$ cat src/rtl/spi_slave_if.sv
// rtl/spi_slave_if.sv - SPI slave front-end: 10-bit command frames in, 8-bit read reply out
module spi_slave_if (
  input  logic       clk,
  input  logic       rst,
  input  logic       ss_n,
  input  logic       mosi,
  output logic       miso,
  output logic       rx_valid,
  output logic [9:0] rx_data,
  input  logic       tx_valid,
  input  logic [7:0] tx_data
);

  typedef enum logic [2:0] {
    IDLE      = 3'd0,
    CHK_CMD   = 3'd1,
    WRITE     = 3'd2,
    READ_ADD  = 3'd3,
    READ_DATA = 3'd4
  } state_t;

  state_t      state;
  state_t      next_state;
  logic [3:0]  bit_cnt;
  logic [9:0]  shift;
  logic [7:0]  tx_shift;
  logic        rd_addr_done;
  logic        in_frame;
  logic        rx_phase;
  logic        abort;

  // bit_cnt counts frame bits 8..0 (0..8); 9 means the frame is fully received.
  assign in_frame = (state == WRITE) || (state == READ_ADD) || (state == READ_DATA);
  assign rx_phase = in_frame && (bit_cnt < 4'd9);
  assign abort    = (state != IDLE) && ss_n;

  // State register
  always_ff @(posedge clk) begin
    if (rst) state <= IDLE;
    else     state <= next_state;
  end

  // Next-state decode: the command is chosen by the first frame bit and the read-address flag
  always_comb begin
    next_state = state;
    case (state)
      IDLE:    if (!ss_n) next_state = CHK_CMD;
      CHK_CMD: begin
        if (ss_n)              next_state = IDLE;
        else if (!mosi)        next_state = WRITE;
        else if (rd_addr_done) next_state = READ_DATA;
        else                   next_state = READ_ADD;
      end
      WRITE, READ_ADD, READ_DATA: if (ss_n) next_state = IDLE;
      default: next_state = IDLE;
    endcase
  end

  // Datapath: frame shifting, rx handoff, read-address flag and reply serialiser.
  // The reply register is loaded with {data[6:0], 1} so the trailing marker bit
  // tells how many bits remain: while it sits in [6:0] bits are still pending,
  // once it reaches bit 7 the reply is done and the register is nonzero, which
  // also closes the tx_valid capture window.
  always_ff @(posedge clk) begin
    if (rst) begin
      bit_cnt      <= 4'd0;
      shift        <= 10'd0;
      tx_shift     <= 8'd0;
      rd_addr_done <= 1'b0;
      miso         <= 1'b0;
      rx_valid     <= 1'b0;
      rx_data      <= 10'd0;
    end else begin
      rx_valid <= 1'b0;
      if (abort) begin
        bit_cnt  <= 4'd0;
        tx_shift <= 8'd0;
        miso     <= 1'b0;
      end else begin
        if (state == CHK_CMD) begin
          shift   <= {shift[8:0], mosi};
          bit_cnt <= 4'd0;
        end
        if (rx_phase) begin
          shift   <= {shift[8:0], mosi};
          bit_cnt <= bit_cnt + 4'd1;
          if (bit_cnt == 4'd8) begin
            rx_data  <= {shift[8:0], mosi};
            rx_valid <= 1'b1;
            if (state == READ_ADD) rd_addr_done <= 1'b1;
          end
        end
        if ((state == READ_DATA) && (bit_cnt == 4'd9)) begin
          if (tx_shift == 8'd0) begin
            if (tx_valid) begin
              tx_shift     <= {tx_data[6:0], 1'b1};
              miso         <= tx_data[7];
              rd_addr_done <= 1'b0;
            end
          end else if (tx_shift[6:0] != 7'd0) begin
            miso     <= tx_shift[7];
            tx_shift <= {tx_shift[6:0], 1'b0};
          end else begin
            miso <= 1'b0;
          end
        end
      end
    end
  end

endmodule

$ cat config.mk
export PLATFORM = ihp-sg13g2
export DESIGN_NAME = spi_slave_if
export DESIGN_NICKNAME = d
export VERILOG_FILES = /design/src/rtl/spi_slave_if.sv
export SDC_FILE = /design/constraint.sdc
export NUM_CORES = 1
export LEC_CHECK = 0
export BUFFER_PORTS_ARGS = -buffer_cell sg13g2_buf_2
export CAP_MARGIN = 30
export CORE_UTILIZATION = 64
export DETAILED_ROUTE_END_ITERATION = 12
export MAX_ROUTING_LAYER = Metal4
export PLACE_DENSITY = 0.88
export SLEW_MARGIN = 15
export SYNTH_ARGS = -nofsm -noshare
export SYNTH_HDL_FRONTEND = slang
export SYNTH_SLANG_ARGS = --single-unit
$ cat constraint.sdc
create_clock -name clk -period 2.4 [get_ports clk]
set_clock_uncertainty 0.05 [all_clocks]
set_input_delay 0.24 -clock clk [delete_from_list [all_inputs] [get_ports clk]]
set_output_delay 0.24 -clock clk [all_outputs]
set_load 0.01 [all_outputs]
# Yosys cells after proc, flatten, opt, wreduce, memory -nomap -nowiden
# Index checks and enable logic that the tools add are counted.
[word_totals]
reg_bits = 37
in_bits = 13
output_inout_bits = 12
elab_cells = 63
[op_classes]
n_addsub = 1
n_lt_le_gt_ge = 1
n_eq_ne = 9
muxes = 23
n_bitwise = 2
n_reduce_logical = 19
[ops]
columns = ["op", "n"]
rows = [
  ["8-bit two-way mux", 3],
  ["9-bit two-way mux", 2],
  ["3-bit two-way mux", 5],
  ["1-bit two-way mux", 10],
  ["3-bit case mux with 3 select lines", 1],
  ["4-bit equality test, second input constant", 2],
  ["8-bit logical NOT", 1],
  ["4-bit two-way mux", 2],
  ["7-bit nonzero test", 1],
  ["3-bit by 2-bit equality test with 1-bit output, second input constant", 2],
  ["2-bit inequality test, second input constant", 3],
  ["2-bit AND reduction", 3],
  ["3-bit AND reduction", 2],
  ["3-bit OR reduction", 2],
  ["4-bit by 1-bit adder with 4-bit output, second input constant", 1],
  ["4-bit less-than comparator, second input constant", 1],
  ["2-bit nonzero test", 2],
  ["3-bit by 1-bit equality test with 1-bit output, second input constant", 1],
  ["3-bit equality test, second input constant", 1],
  ["1-bit logical AND", 3],
  ["3-bit logical NOT", 1],
  ["3-bit nonzero test", 1],
  ["1-bit logical OR", 2],
  ["1-bit NOT", 2],
  ["2-bit OR reduction", 1],
]

# Logic depth before layout (Yosys ltp)
# Gate-level depths: netlist of run 1.
[depth]
ltp_word = 8
ltp_mapped = 7
depth_no_buf = 4

# Least setup slack after synthesis of run 1
# No wires, ideal clock.
[synth_timing]
path_kind = "reg-to-reg"
startpoint = "reg tx_shift[0]"
endpoint = "reg rd_addr_done"
setup_ns = 0.124
arrival_time_ns = 0.860
required_ns = 2.226
setup_slack_ns = 1.365
path_stages_with_launch = 6
path_buffers = 1
period_less_slack_ns = 1.035
path_cell_list = "dfrbpq_1 nor4_2 and3_1 buf_8 and4_1 nor3_1"
[synth_between]
elab_chain_len = 3
[synth_lines]
columns = ["element", "line_no", "source"]
rows = [
  ["start, declared", "26", "logic [7:0] tx_shift;"],
  ["start signal, assigned", "96", "tx_shift <= {tx_data[6:0], 1'b1};"],
  ["start signal, assigned", "102", "tx_shift <= {tx_shift[6:0], 1'b0};"],
  ["8-bit logical NOT", "94", "if (tx_shift == 8'd0) begin"],
  ["1-bit two-way mux", "94", ""],
  ["1-bit two-way mux", "93", "if ((state == READ_DATA) && (bit_cnt == 4'd9)) begin"],
  ["end signal, assigned", "69", "rd_addr_done <= 1'b0;"],
  ["end signal, assigned", "90", "if (state == READ_ADD) rd_addr_done <= 1'b1;"],
  ["end signal, assigned", "98", "rd_addr_done <= 1'b0;"],
  ["end, declared", "27", "logic rd_addr_done;"],
]
# Every way passes these cells.
# A chain may end at the register's enable or synchronous reset.

# Worst setup path in the final report of run 1
[layout_timing]
startpoint = "reg state[0]"
endpoint = "reg shift[1]"
[layout_between]
elab_chain_len = 6
word_cells_on_any_way = 13
classes_between = "eq/ne (4); mux (1); bitwise (1); reduce/logical (7)"
[layout_lines]
columns = ["element", "line_no", "source"]
rows = [
  ["start, declared", "22", "state_t state;"],
  ["start signal, assigned", "40", "else state <= next_state;"],
  ["3-bit by 2-bit equality test with 1-bit output", "33", "assign in_frame = (state == WRITE) || (state == READ_ADD) || (state == READ_DATA);"],
  ["1-bit logical OR (2 in a row)", "33", ""],
  ["1-bit logical AND", "34", "assign rx_phase = in_frame && (bit_cnt < 4'd9);"],
  ["2-bit nonzero test (no line)", "-", ""],
  ["2-bit AND reduction (no line)", "-", ""],
  ["end signal, assigned", "81", "shift <= {shift[8:0], mosi};"],
  ["end signal, assigned", "85", "shift <= {shift[8:0], mosi};"],
  ["end, declared", "25", "logic [9:0] shift;"],
]
# Parallel ways exist; a longest one is shown, timed or not.

==> results of run 1 <==
-- cells by family after synthesis --
kind of cell | synth area share, %
other cells | 0.1746
buf+inv | 6.242
compound gates | 17.11
flops | 43.61
mux | 4.365
simple gates | 28.50
-- metal layers --
layer | vias to the layer above | GRT usage, %
Metal1 | 1133 | -
Metal3 | 90 | 12.63
Metal4 | 0 | 0.3151
Metal5 | - | -
Metal2 | 993 | 21.46
-- stage by stage --
step / power [mW] / instance area [µm²] / std cells
2_1_floorplan: 0.9015 / 4418 / 307
3_3_place_gp: 0.9180 / 4590 / 332
3_5_place_dp: 0.9200 / 4590 / 332
4_1_cts: 1.201 / 4737 / 344
5_1_grt: 1.233 / 4737 / 344
6_report: 1.197 / 4737 / 344
-- critical path, stage by stage, from the launching register on --
cell and delay (ps):
dfrbpq_1 240, nor2_1 160, a21o_1 210, buf_1 170
buf_1 190, buf_1 180, nand4_1 150, nand3_1 70
-- cell type report --
type                            count  area, µm²
Clock buffer                        9      130.6
Clock inverter                      3      16.33
Fill cell                         267       1323
Inverter                            6      32.66
Multi-Input combinational cell    203       2077
Sequential cell                    37       1813
Tie cell                           37      268.5
Timing Repair Buffer               49      399.2
-- report_power, final --
group	switching [mW]	total (mW)	internal, mW
registers	0.00348	0.841	0.838
clock network	0.143	0.284	0.141
logic	0.0458	0.0714	0.0255
-- placed cells by master (no fill, tap or decap), types with 7 or more instances in the layout --
cell / instances
buf_2: 24
nor3_1: 9
nor2b_1: 12
a21oi_1: 34
tiehi: 37
dfrbpq_1: 37
o21ai_1: 27
a221oi_1: 7
buf_1: 25
buf_4: 9
nand3_1: 34
nor4_1: 7
nand4_1: 15
mux2_1: 10
inv_1: 9
nand2b_1: 15
-- registers in the layout, indices dropped and copies added (netlist names) --
signal        count
state             3
rd_addr_done      1
bit_cnt           4
rx_data          10
miso              1
shift             9
rx_valid          1
tx_shift          8
-- worst paths after layout --
path,start,end,cells past startpoint
max reg2reg,state[0],shift[1],7
max,state[0],shift[1],7
min,rst,rd_addr_done,2
min reg2reg,miso,miso,2
==> reports/metrics.cfg, run 1 <==
[logic_synthesis]
synth_top_cell_by_area = dfrbpq_1
synthFlopType = dfrbpq_1
syn_avg_cell_area_um2 = 15.34
synth_area_um2 = 4157
synth_seq_area_share_pct = 43.61
synthTopCellsByArea = dfrbpq_1, a21oi_1, nand3_1, o21ai_1, mux2_1
yosysMostFrequentCell = dfrbpq_1
synth.distinct_cells = 31
yosys.area.top_type_share_pct = 43.61
synth-seq-cells = 37
yosys_warnings = 1
ys_top_cells_by_count = dfrbpq_1, a21oi_1, nand3_1, o21ai_1
post_synth_inst_count = 271

[sta]
final-max-slew-violation-count = 0
fin_crit_ps = 1548
min_period_over_period_pct = 64.52
relSlewSlack_pct = 84.63
setup_viol = 0
max_freq_ghz = 0.6458
final-hold-violation-count = 0
fin_ws_ps = 851.6
tightest_slew_ps = 385.5
tns_ps = 0
hold_ws_ps = 127.9
drv_fanout = 0
rsz0062_at_grt = false

[grt]
grt_pass1_wl_um = 13140
grt.overflow.total = 0
grt_pass1_vias = 2208
grt_usage_pct = 11.59
antenna_found_initial = 0
grt_max_degree = 9

[worst_setup_path]
setup.worst_path.end_class = flop
required_ps = 2450
cp_max_fo = 8
worst-r2r-setup-slack_ps = 850
critPathArrivalTime_ps = 1600
critPathLaunchType = flop
worstSetupPathType = flop to flop

[floorplan]
tap_cells = 0
coreArea_um2 = 6060
die_h_um = 115.6
fp-row-count = 20
start_util_pct = 68.59
ioPinCount = 25
die_w_um = 115.6
die-area_um2 = 13360

[power_and_ir_drop]
ir_drop_mv = 2.071
leakagePower_nw = 105.3
p_per_area_nw_per_um2 = 252.6

[run_status]
status = completed

[drt]
routed_wl_um = 7702
wl_metal2_um = 3812
wl_metal4_um = 483
drt_iter0_markers = 185
wl_per_cell_um = 22.39
ant_nets = 0
drc = 0
routed.top_layer = Metal4
drtPass1Iterations = 4
vias = 2216
wl_metal3_um = 3405
viasPerCell = 6.442

[clock_tree]
hold_buffers = 0
clockBufferDepth = 2
cts_inserted_buffers = 9
clk_pin_slew_ps = 40
cts_setup_buffers = 0
cts-root-buf = buf_4
insertion_delay_ps = 220
clock-sinks = 37
cts_tree = built
cts-resized-gates = 0
h-tree-depth = 3

[finish]
final_nets = 356
area_delta_synth_final_pct = 13.97
diodes = 0
utilization_pct = 78.17
drive_gt1_share_pct = 11.92

[placement]
port_buffers = 24
gp_congestion = 0.5823
hpwl_um = 5948
dp_worst_setup_slack_ps = 905.1

[min_path]
hp-class = input pin to flop

[run]
cap_viol_max_count = 0

No activity file was read; power rests on OpenSTA's default activity.
==> run 2, diff against run 1 <==
--- a/config.mk
+++ b/config.mk
@@ -7,10 +7,10 @@
 export LEC_CHECK = 0
 export BUFFER_PORTS_ARGS = -buffer_cell sg13g2_buf_2
 export CAP_MARGIN = 30
-export CORE_UTILIZATION = 64
+export CORE_UTILIZATION = 59
 export DETAILED_ROUTE_END_ITERATION = 12
 export MAX_ROUTING_LAYER = Metal4
-export PLACE_DENSITY = 0.88
+export PLACE_DENSITY = 0.82
 export SLEW_MARGIN = 15
 export SYNTH_ARGS = -nofsm -noshare
 export SYNTH_HDL_FRONTEND = slang
==> constraint.sdc (replaced) <==
create_clock -name clk -period 1.5 [get_ports clk]
set_clock_uncertainty 0.05 [all_clocks]
set_input_delay 0.15 -clock clk [delete_from_list [all_inputs] [get_ports clk]]
set_output_delay 0.15 -clock clk [all_outputs]
set_load 0.01 [all_outputs]
==> run 2 against run 1 <==
Compared with the run above:
- sequential share of layout area decreased by 0.59 points
- sequential power grew 61%
- combinational power up 61%
- final cell count up 2.0%
- worst setup slack lost 670 ps
- register-to-register slack worse by 670 ps
- design area is 1.6% higher
- count of clock-buffer cells in the layout unchanged
- fmax is 18% higher
- global-route usage shrank 0.46 points
- critical endpoint is now tx_shift[3]
- largest cell class unchanged
- largest power group unchanged
- highest routed layer unchanged
==> reports/metrics.cfg, run 2 (synthesis gave the netlist of run 1 again) <==
[run_status]
status = completed

[drt]
wl_per_cell_um = 21.36
drt_iter0_markers = 116
wl_metal2_um = 3716
drtPass1Iterations = 4
routed_wl_um = 7498
wl_metal4_um = 263
wl_metal3_um = 3518
drc = 0
viasPerCell = 6.160
vias = 2162
ant_nets = 0

[grt]
antenna_found_initial = 0
grt_usage_pct = 11.13
grt.overflow.total = 0
grt_pass1_vias = 2237
grt_pass1_wl_um = 12950
grt_max_degree = 9

[worst_setup_path]
r2r_end = tx_shift[3]
required_ps = 1530
timing.rr.start = state[2]
critPathLaunchType = flop
worstSetupPathType = flop to flop
setup.worst_path.end_class = flop
crit_end = tx_shift[3]
worst-r2r-setup-slack_ps = 190
critPathArrivalTime_ps = 1350
cpMaxStageDelayCell = nand4_1
crit_family = simple AND/OR/NAND/NOR gates
crit_path_cell_trace = buf_1, and2_1, nand4_1, nor2_2, a221oi_1
cpPeakStageDelay_ps = 340
critPathLaunch = state[2]
cp_max_fo = 8
rr_worst_depth = 5
worst-path-stages = 5
cp_num_buf_inv = 1

[placement]
hpwl_um = 5890
dp_worst_setup_slack_ps = 194.7
port_buffers = 24
dpl.cell_count = 339
gp_congestion = 0.5496

[clock_tree]
clockBufferDepth = 2
h-tree-depth = 3
clock-sinks = 37
hold_buffers = 0
cts-root-buf = buf_4
cts_inserted_buffers = 9
insertion_delay_ps = 230
cts_tree = built
cts-resized-gates = 0
clk_pin_slew_ps = 40
cts_setup_buffers = 0

[finish]
final_cell_mix = dfrbpq_1, tiehi, nand3_1, a21oi_1, buf_2
diodes = 0
utilization_pct = 72.58
largest_reg_flops = 10
area_delta_synth_final_pct = 15.76
final_nets = 363
drive_gt1_share_pct = 13.11
filler_cell_count = 325
fin_cells = 351
multiInputGateArea_um2 = 2077
reg_top3 = rx_data x10, shift x9, tx_shift x8
top_register = rx_data
ff_latch_area_um2 = 1813

[sta]
setup_viol = 0
tightest_slew_ps = 410.1
tns_ps = 0
rsz0062_at_grt = false
hold_ws_ps = 83.17
final-hold-violation-count = 0
fin_ws_ps = 185.0
drv_fanout = 0
final-max-slew-violation-count = 0
fin_crit_ps = 1315
min_period_over_period_pct = 87.67
relSlewSlack_pct = 83.65
max_freq_ghz = 0.7605

[floorplan]
tap_cells = 0
ioPinCount = 25
die-area_um2 = 14150
coreArea_um2 = 6630
fp-row-count = 21
die_w_um = 118.9
die_h_um = 118.9
start_util_pct = 62.70

[power_and_ir_drop]
internal_power_mw = 1.609
seq_power_share_pct = 70.6
power_switching_mw = 0.2983
leakagePower_nw = 135.1
clkPwrFrac_pct = 23.4
power_frac_comb_pct = 6.0
swShare_pct = 15.63
p_per_area_nw_per_um2 = 396.5
ir_drop_mv = 2.325

[min_path]
hp-class = input pin to flop

[run]
cap_viol_max_count = 0

run 2: changes by cell type in the layout (fill, tap and decap cells not counted):
cell and delta:
buf_1 +2, buf_2 +4, buf_8 +1
run 2: final cells by class:
cell class                 instances  share of cell area, %
tie                               37                  5.581
clock buffer                       9                  2.715
clock inverter                     3                 0.3394
sequential                        37                  37.67
multi-input combinational        203                  43.17
timing repair buffer              56                  9.842
inverter                           6                 0.6787
run 2: worst min-delay path, delay by kind of cell:
| family | cells | cell delay, ps |
|---|---|---|
| and+or+nand+nor | 1 | 50 |
| buffers and inverters | 1 | 70 |
| AOI/OAI and AO/OA | 1 | 50 |
run 2: per-stage QoR:
stage	power, mW	instance area (µm²)
after floorplan	1.442	4418
after detailed placement	1.475	4665
after CTS	1.917	4812
after global routing	1.980	4812
final	1.908	4812
after global placement	1.473	4658
run 2: worst min-delay path by stage:
stage	cells past startpoint	end	start
2_1_floorplan	2	tx_shift[0]	tx_valid
3_3_place_gp	2	miso	miso
3_5_place_dp	2	miso	miso
4_1_cts	3	tx_shift[0]	tx_valid
5_1_grt	3	tx_shift[2]	tx_data[1]
6_report	3	tx_shift[0]	tx_valid
run 2: metal layers:
| layer | vias up | GRT usage, % | part of all wire (%) |
|---|---|---|---|
| Metal1 | 1145 | - | - |
| Metal4 | 0 | 0 | 3.5 |
| Metal2 | 952 | 19.27 | 50 |
| Metal3 | 65 | 13.39 | 47 |
| Metal5 | - | - | 0 |
run 2: power groups by stage:
stage / registers (mW) / clock network [mW] / logic (mW)
finish: 1.35 / 0.446 / 0.115
detailed placement: 1.36 / 0 / 0.112
CTS: 1.35 / 0.458 / 0.113
floorplan: 1.36 / 0 / 0.0821
global route: 1.35 / 0.505 / 0.130
global placement: 1.36 / 0 / 0.111
==> run 3, diff against run 2 <==
--- a/config.mk
+++ b/config.mk
@@ -7,10 +7,10 @@
 export LEC_CHECK = 0
 export BUFFER_PORTS_ARGS = -buffer_cell sg13g2_buf_2
 export CAP_MARGIN = 30
-export CORE_UTILIZATION = 59
+export CORE_UTILIZATION = 45
 export DETAILED_ROUTE_END_ITERATION = 12
 export MAX_ROUTING_LAYER = Metal4
-export PLACE_DENSITY = 0.82
+export PLACE_DENSITY = 0.65
 export SLEW_MARGIN = 15
 export SYNTH_ARGS = -nofsm -noshare
 export SYNTH_HDL_FRONTEND = slang
==> run 3 against run 2 <==
Compared with the run above:
- global-route usage is 1.9 points lower
- fmax up 1.1%
- die area increased by 22%
==> reports/metrics.cfg, run 3 (synthesis gave the netlist of run 1 again) <==
[worst_setup_path]
worstSetupPathType = flop to flop
cpMaxStageDelayCell = nor4_1
required_ps = 1560
critPathLaunchType = flop
setup.worst_path.end_class = flop
timing.rr.start = bit_cnt[3]
r2r_end = rx_data[5]
rr_worst_depth = 5
cpPeakStageDelay_ps = 380
crit_family = simple AND/OR/NAND/NOR gates
crit_path_cell_trace = inv_1, nor4_1, buf_4, nand3_1, a21oi_1
critPathArrivalTime_ps = 1360
critPathLaunch = bit_cnt[3]
cp_num_buf_inv = 2
cp_max_fo = 8
worst-r2r-setup-slack_ps = 200

[floorplan]
die_w_um = 131.1
tap_cells = 0
ioPinCount = 25
start_util_pct = 46.05
coreArea_um2 = 9027
fp-row-count = 25
die_h_um = 131.1
die-area_um2 = 17190

[clock_tree]
cts_setup_buffers = 0
clk_pin_slew_ps = 50
cts-resized-gates = 0
clock-sinks = 37
h-tree-depth = 3
cts_tree = built
cts_inserted_buffers = 9
hold_buffers = 0
clockBufferDepth = 2
insertion_delay_ps = 230
cts-root-buf = buf_4

[grt]
grt_pass1_wl_um = 12820
antenna_found_initial = 0
grt_pass1_vias = 2208
grt.overflow.total = 0
grt_usage_pct = 9.276
grt_max_degree = 9

[power_and_ir_drop]
leakagePower_nw = 280.3
power_mw = 1.931
p_per_area_nw_per_um2 = 401.6
ir_drop_mv = 2.440

[finish]
utilization_pct = 53.27
final_cell_mix = dfrbpq_1, tiehi, nand3_1, a21oi_1, o21ai_1
diodes = 0
largest_reg_flops = 10
multiInputGateArea_um2 = 2077
ff_latch_area_um2 = 1813
filler_cell_count = 530
drive_gt1_share_pct = 13.51
final_nets = 360
area_delta_synth_final_pct = 15.67
reg_top3 = rx_data x10, shift x9, tx_shift x8
top_register = rx_data

[drt]
drtPass1Iterations = 5
wl_per_cell_um = 22.59
drt_iter0_markers = 136
vias = 2141
routed_wl_um = 7860
viasPerCell = 6.152
drc = 0
ant_nets = 0

[sta]
final-hold-violation-count = 0
relSlewSlack_pct = 83.31
min_period_over_period_pct = 86.74
tns_ps = 0
max_freq_ghz = 0.7686
final-max-slew-violation-count = 0
tightest_slew_ps = 418.4
hold_ws_ps = 40.70
fin_crit_ps = 1301
drv_fanout = 0
setup_viol = 0
rsz0062_at_grt = false

[min_path]
hp-start = rst
hold_end = rd_addr_done
hp-class = input pin to flop
hold-path-cell-count = 2

[run_status]
status = completed

[placement]
gp_congestion = 0.5672
port_buffers = 24
hpwl_um = 6035

[run]
cap_viol_max_count = 0

## run 3: changes by cell type in the layout (fill, tap and decap cells not counted)
cell,delta
buf_1,-4
buf_4,+3
buf_2,-2
## run 3: per-layer routing
layer	wire length (µm)	vias up	global-route usage [%]
Metal5	0	-	-
Metal4	237	0	0
Metal3	3687	47	10.89
Metal2	3935	950	16.37
Metal1	-	1144	-
## run 3: worst max-delay path by stage
| stage | slack [ps] | cells past startpoint | endpoint |
|---|---|---|---|
| finish | 200 | 5 | rx_data[5] |
| global placement | 260 | 5 | rx_data[5] |
| detailed placement | 230 | 5 | rx_data[5] |
| CTS | 200 | 5 | rx_data[5] |
| floorplan | 470 | 5 | rd_addr_done |
| global route | 90 | 5 | rx_data[7] |
## run 3: stage by stage
| step | setup slack, ps | instance area (µm²) | cells |
|---|---|---|---|
| final | 199.0 | 4808 | 348 |
| after global routing | 92.22 | 4808 | 348 |
| after CTS | 205.0 | 4808 | 348 |
| after detailed placement | 232.9 | 4661 | 336 |
| after global placement | 259.2 | 4661 | 336 |
| after floorplan | 465.3 | 4418 | 307 |
## run 3: area by class of cell
cell class	instances	area share, %
timing repair buffer	53	9.774
inverter	6	0.6792
sequential	37	37.70
multi-input combinational	203	43.21
clock buffer	9	2.717
clock inverter	3	0.3396
tie	37	5.585
## run 3: where the power goes
| part | internal, mW | total (mW) | switching (mW) |
|---|---|---|---|
| Combinational | 0.0449 | 0.118 | 0.0728 |
| Sequential | 1.34 | 1.35 | 0.00556 |
| Clock | 0.226 | 0.468 | 0.242 |
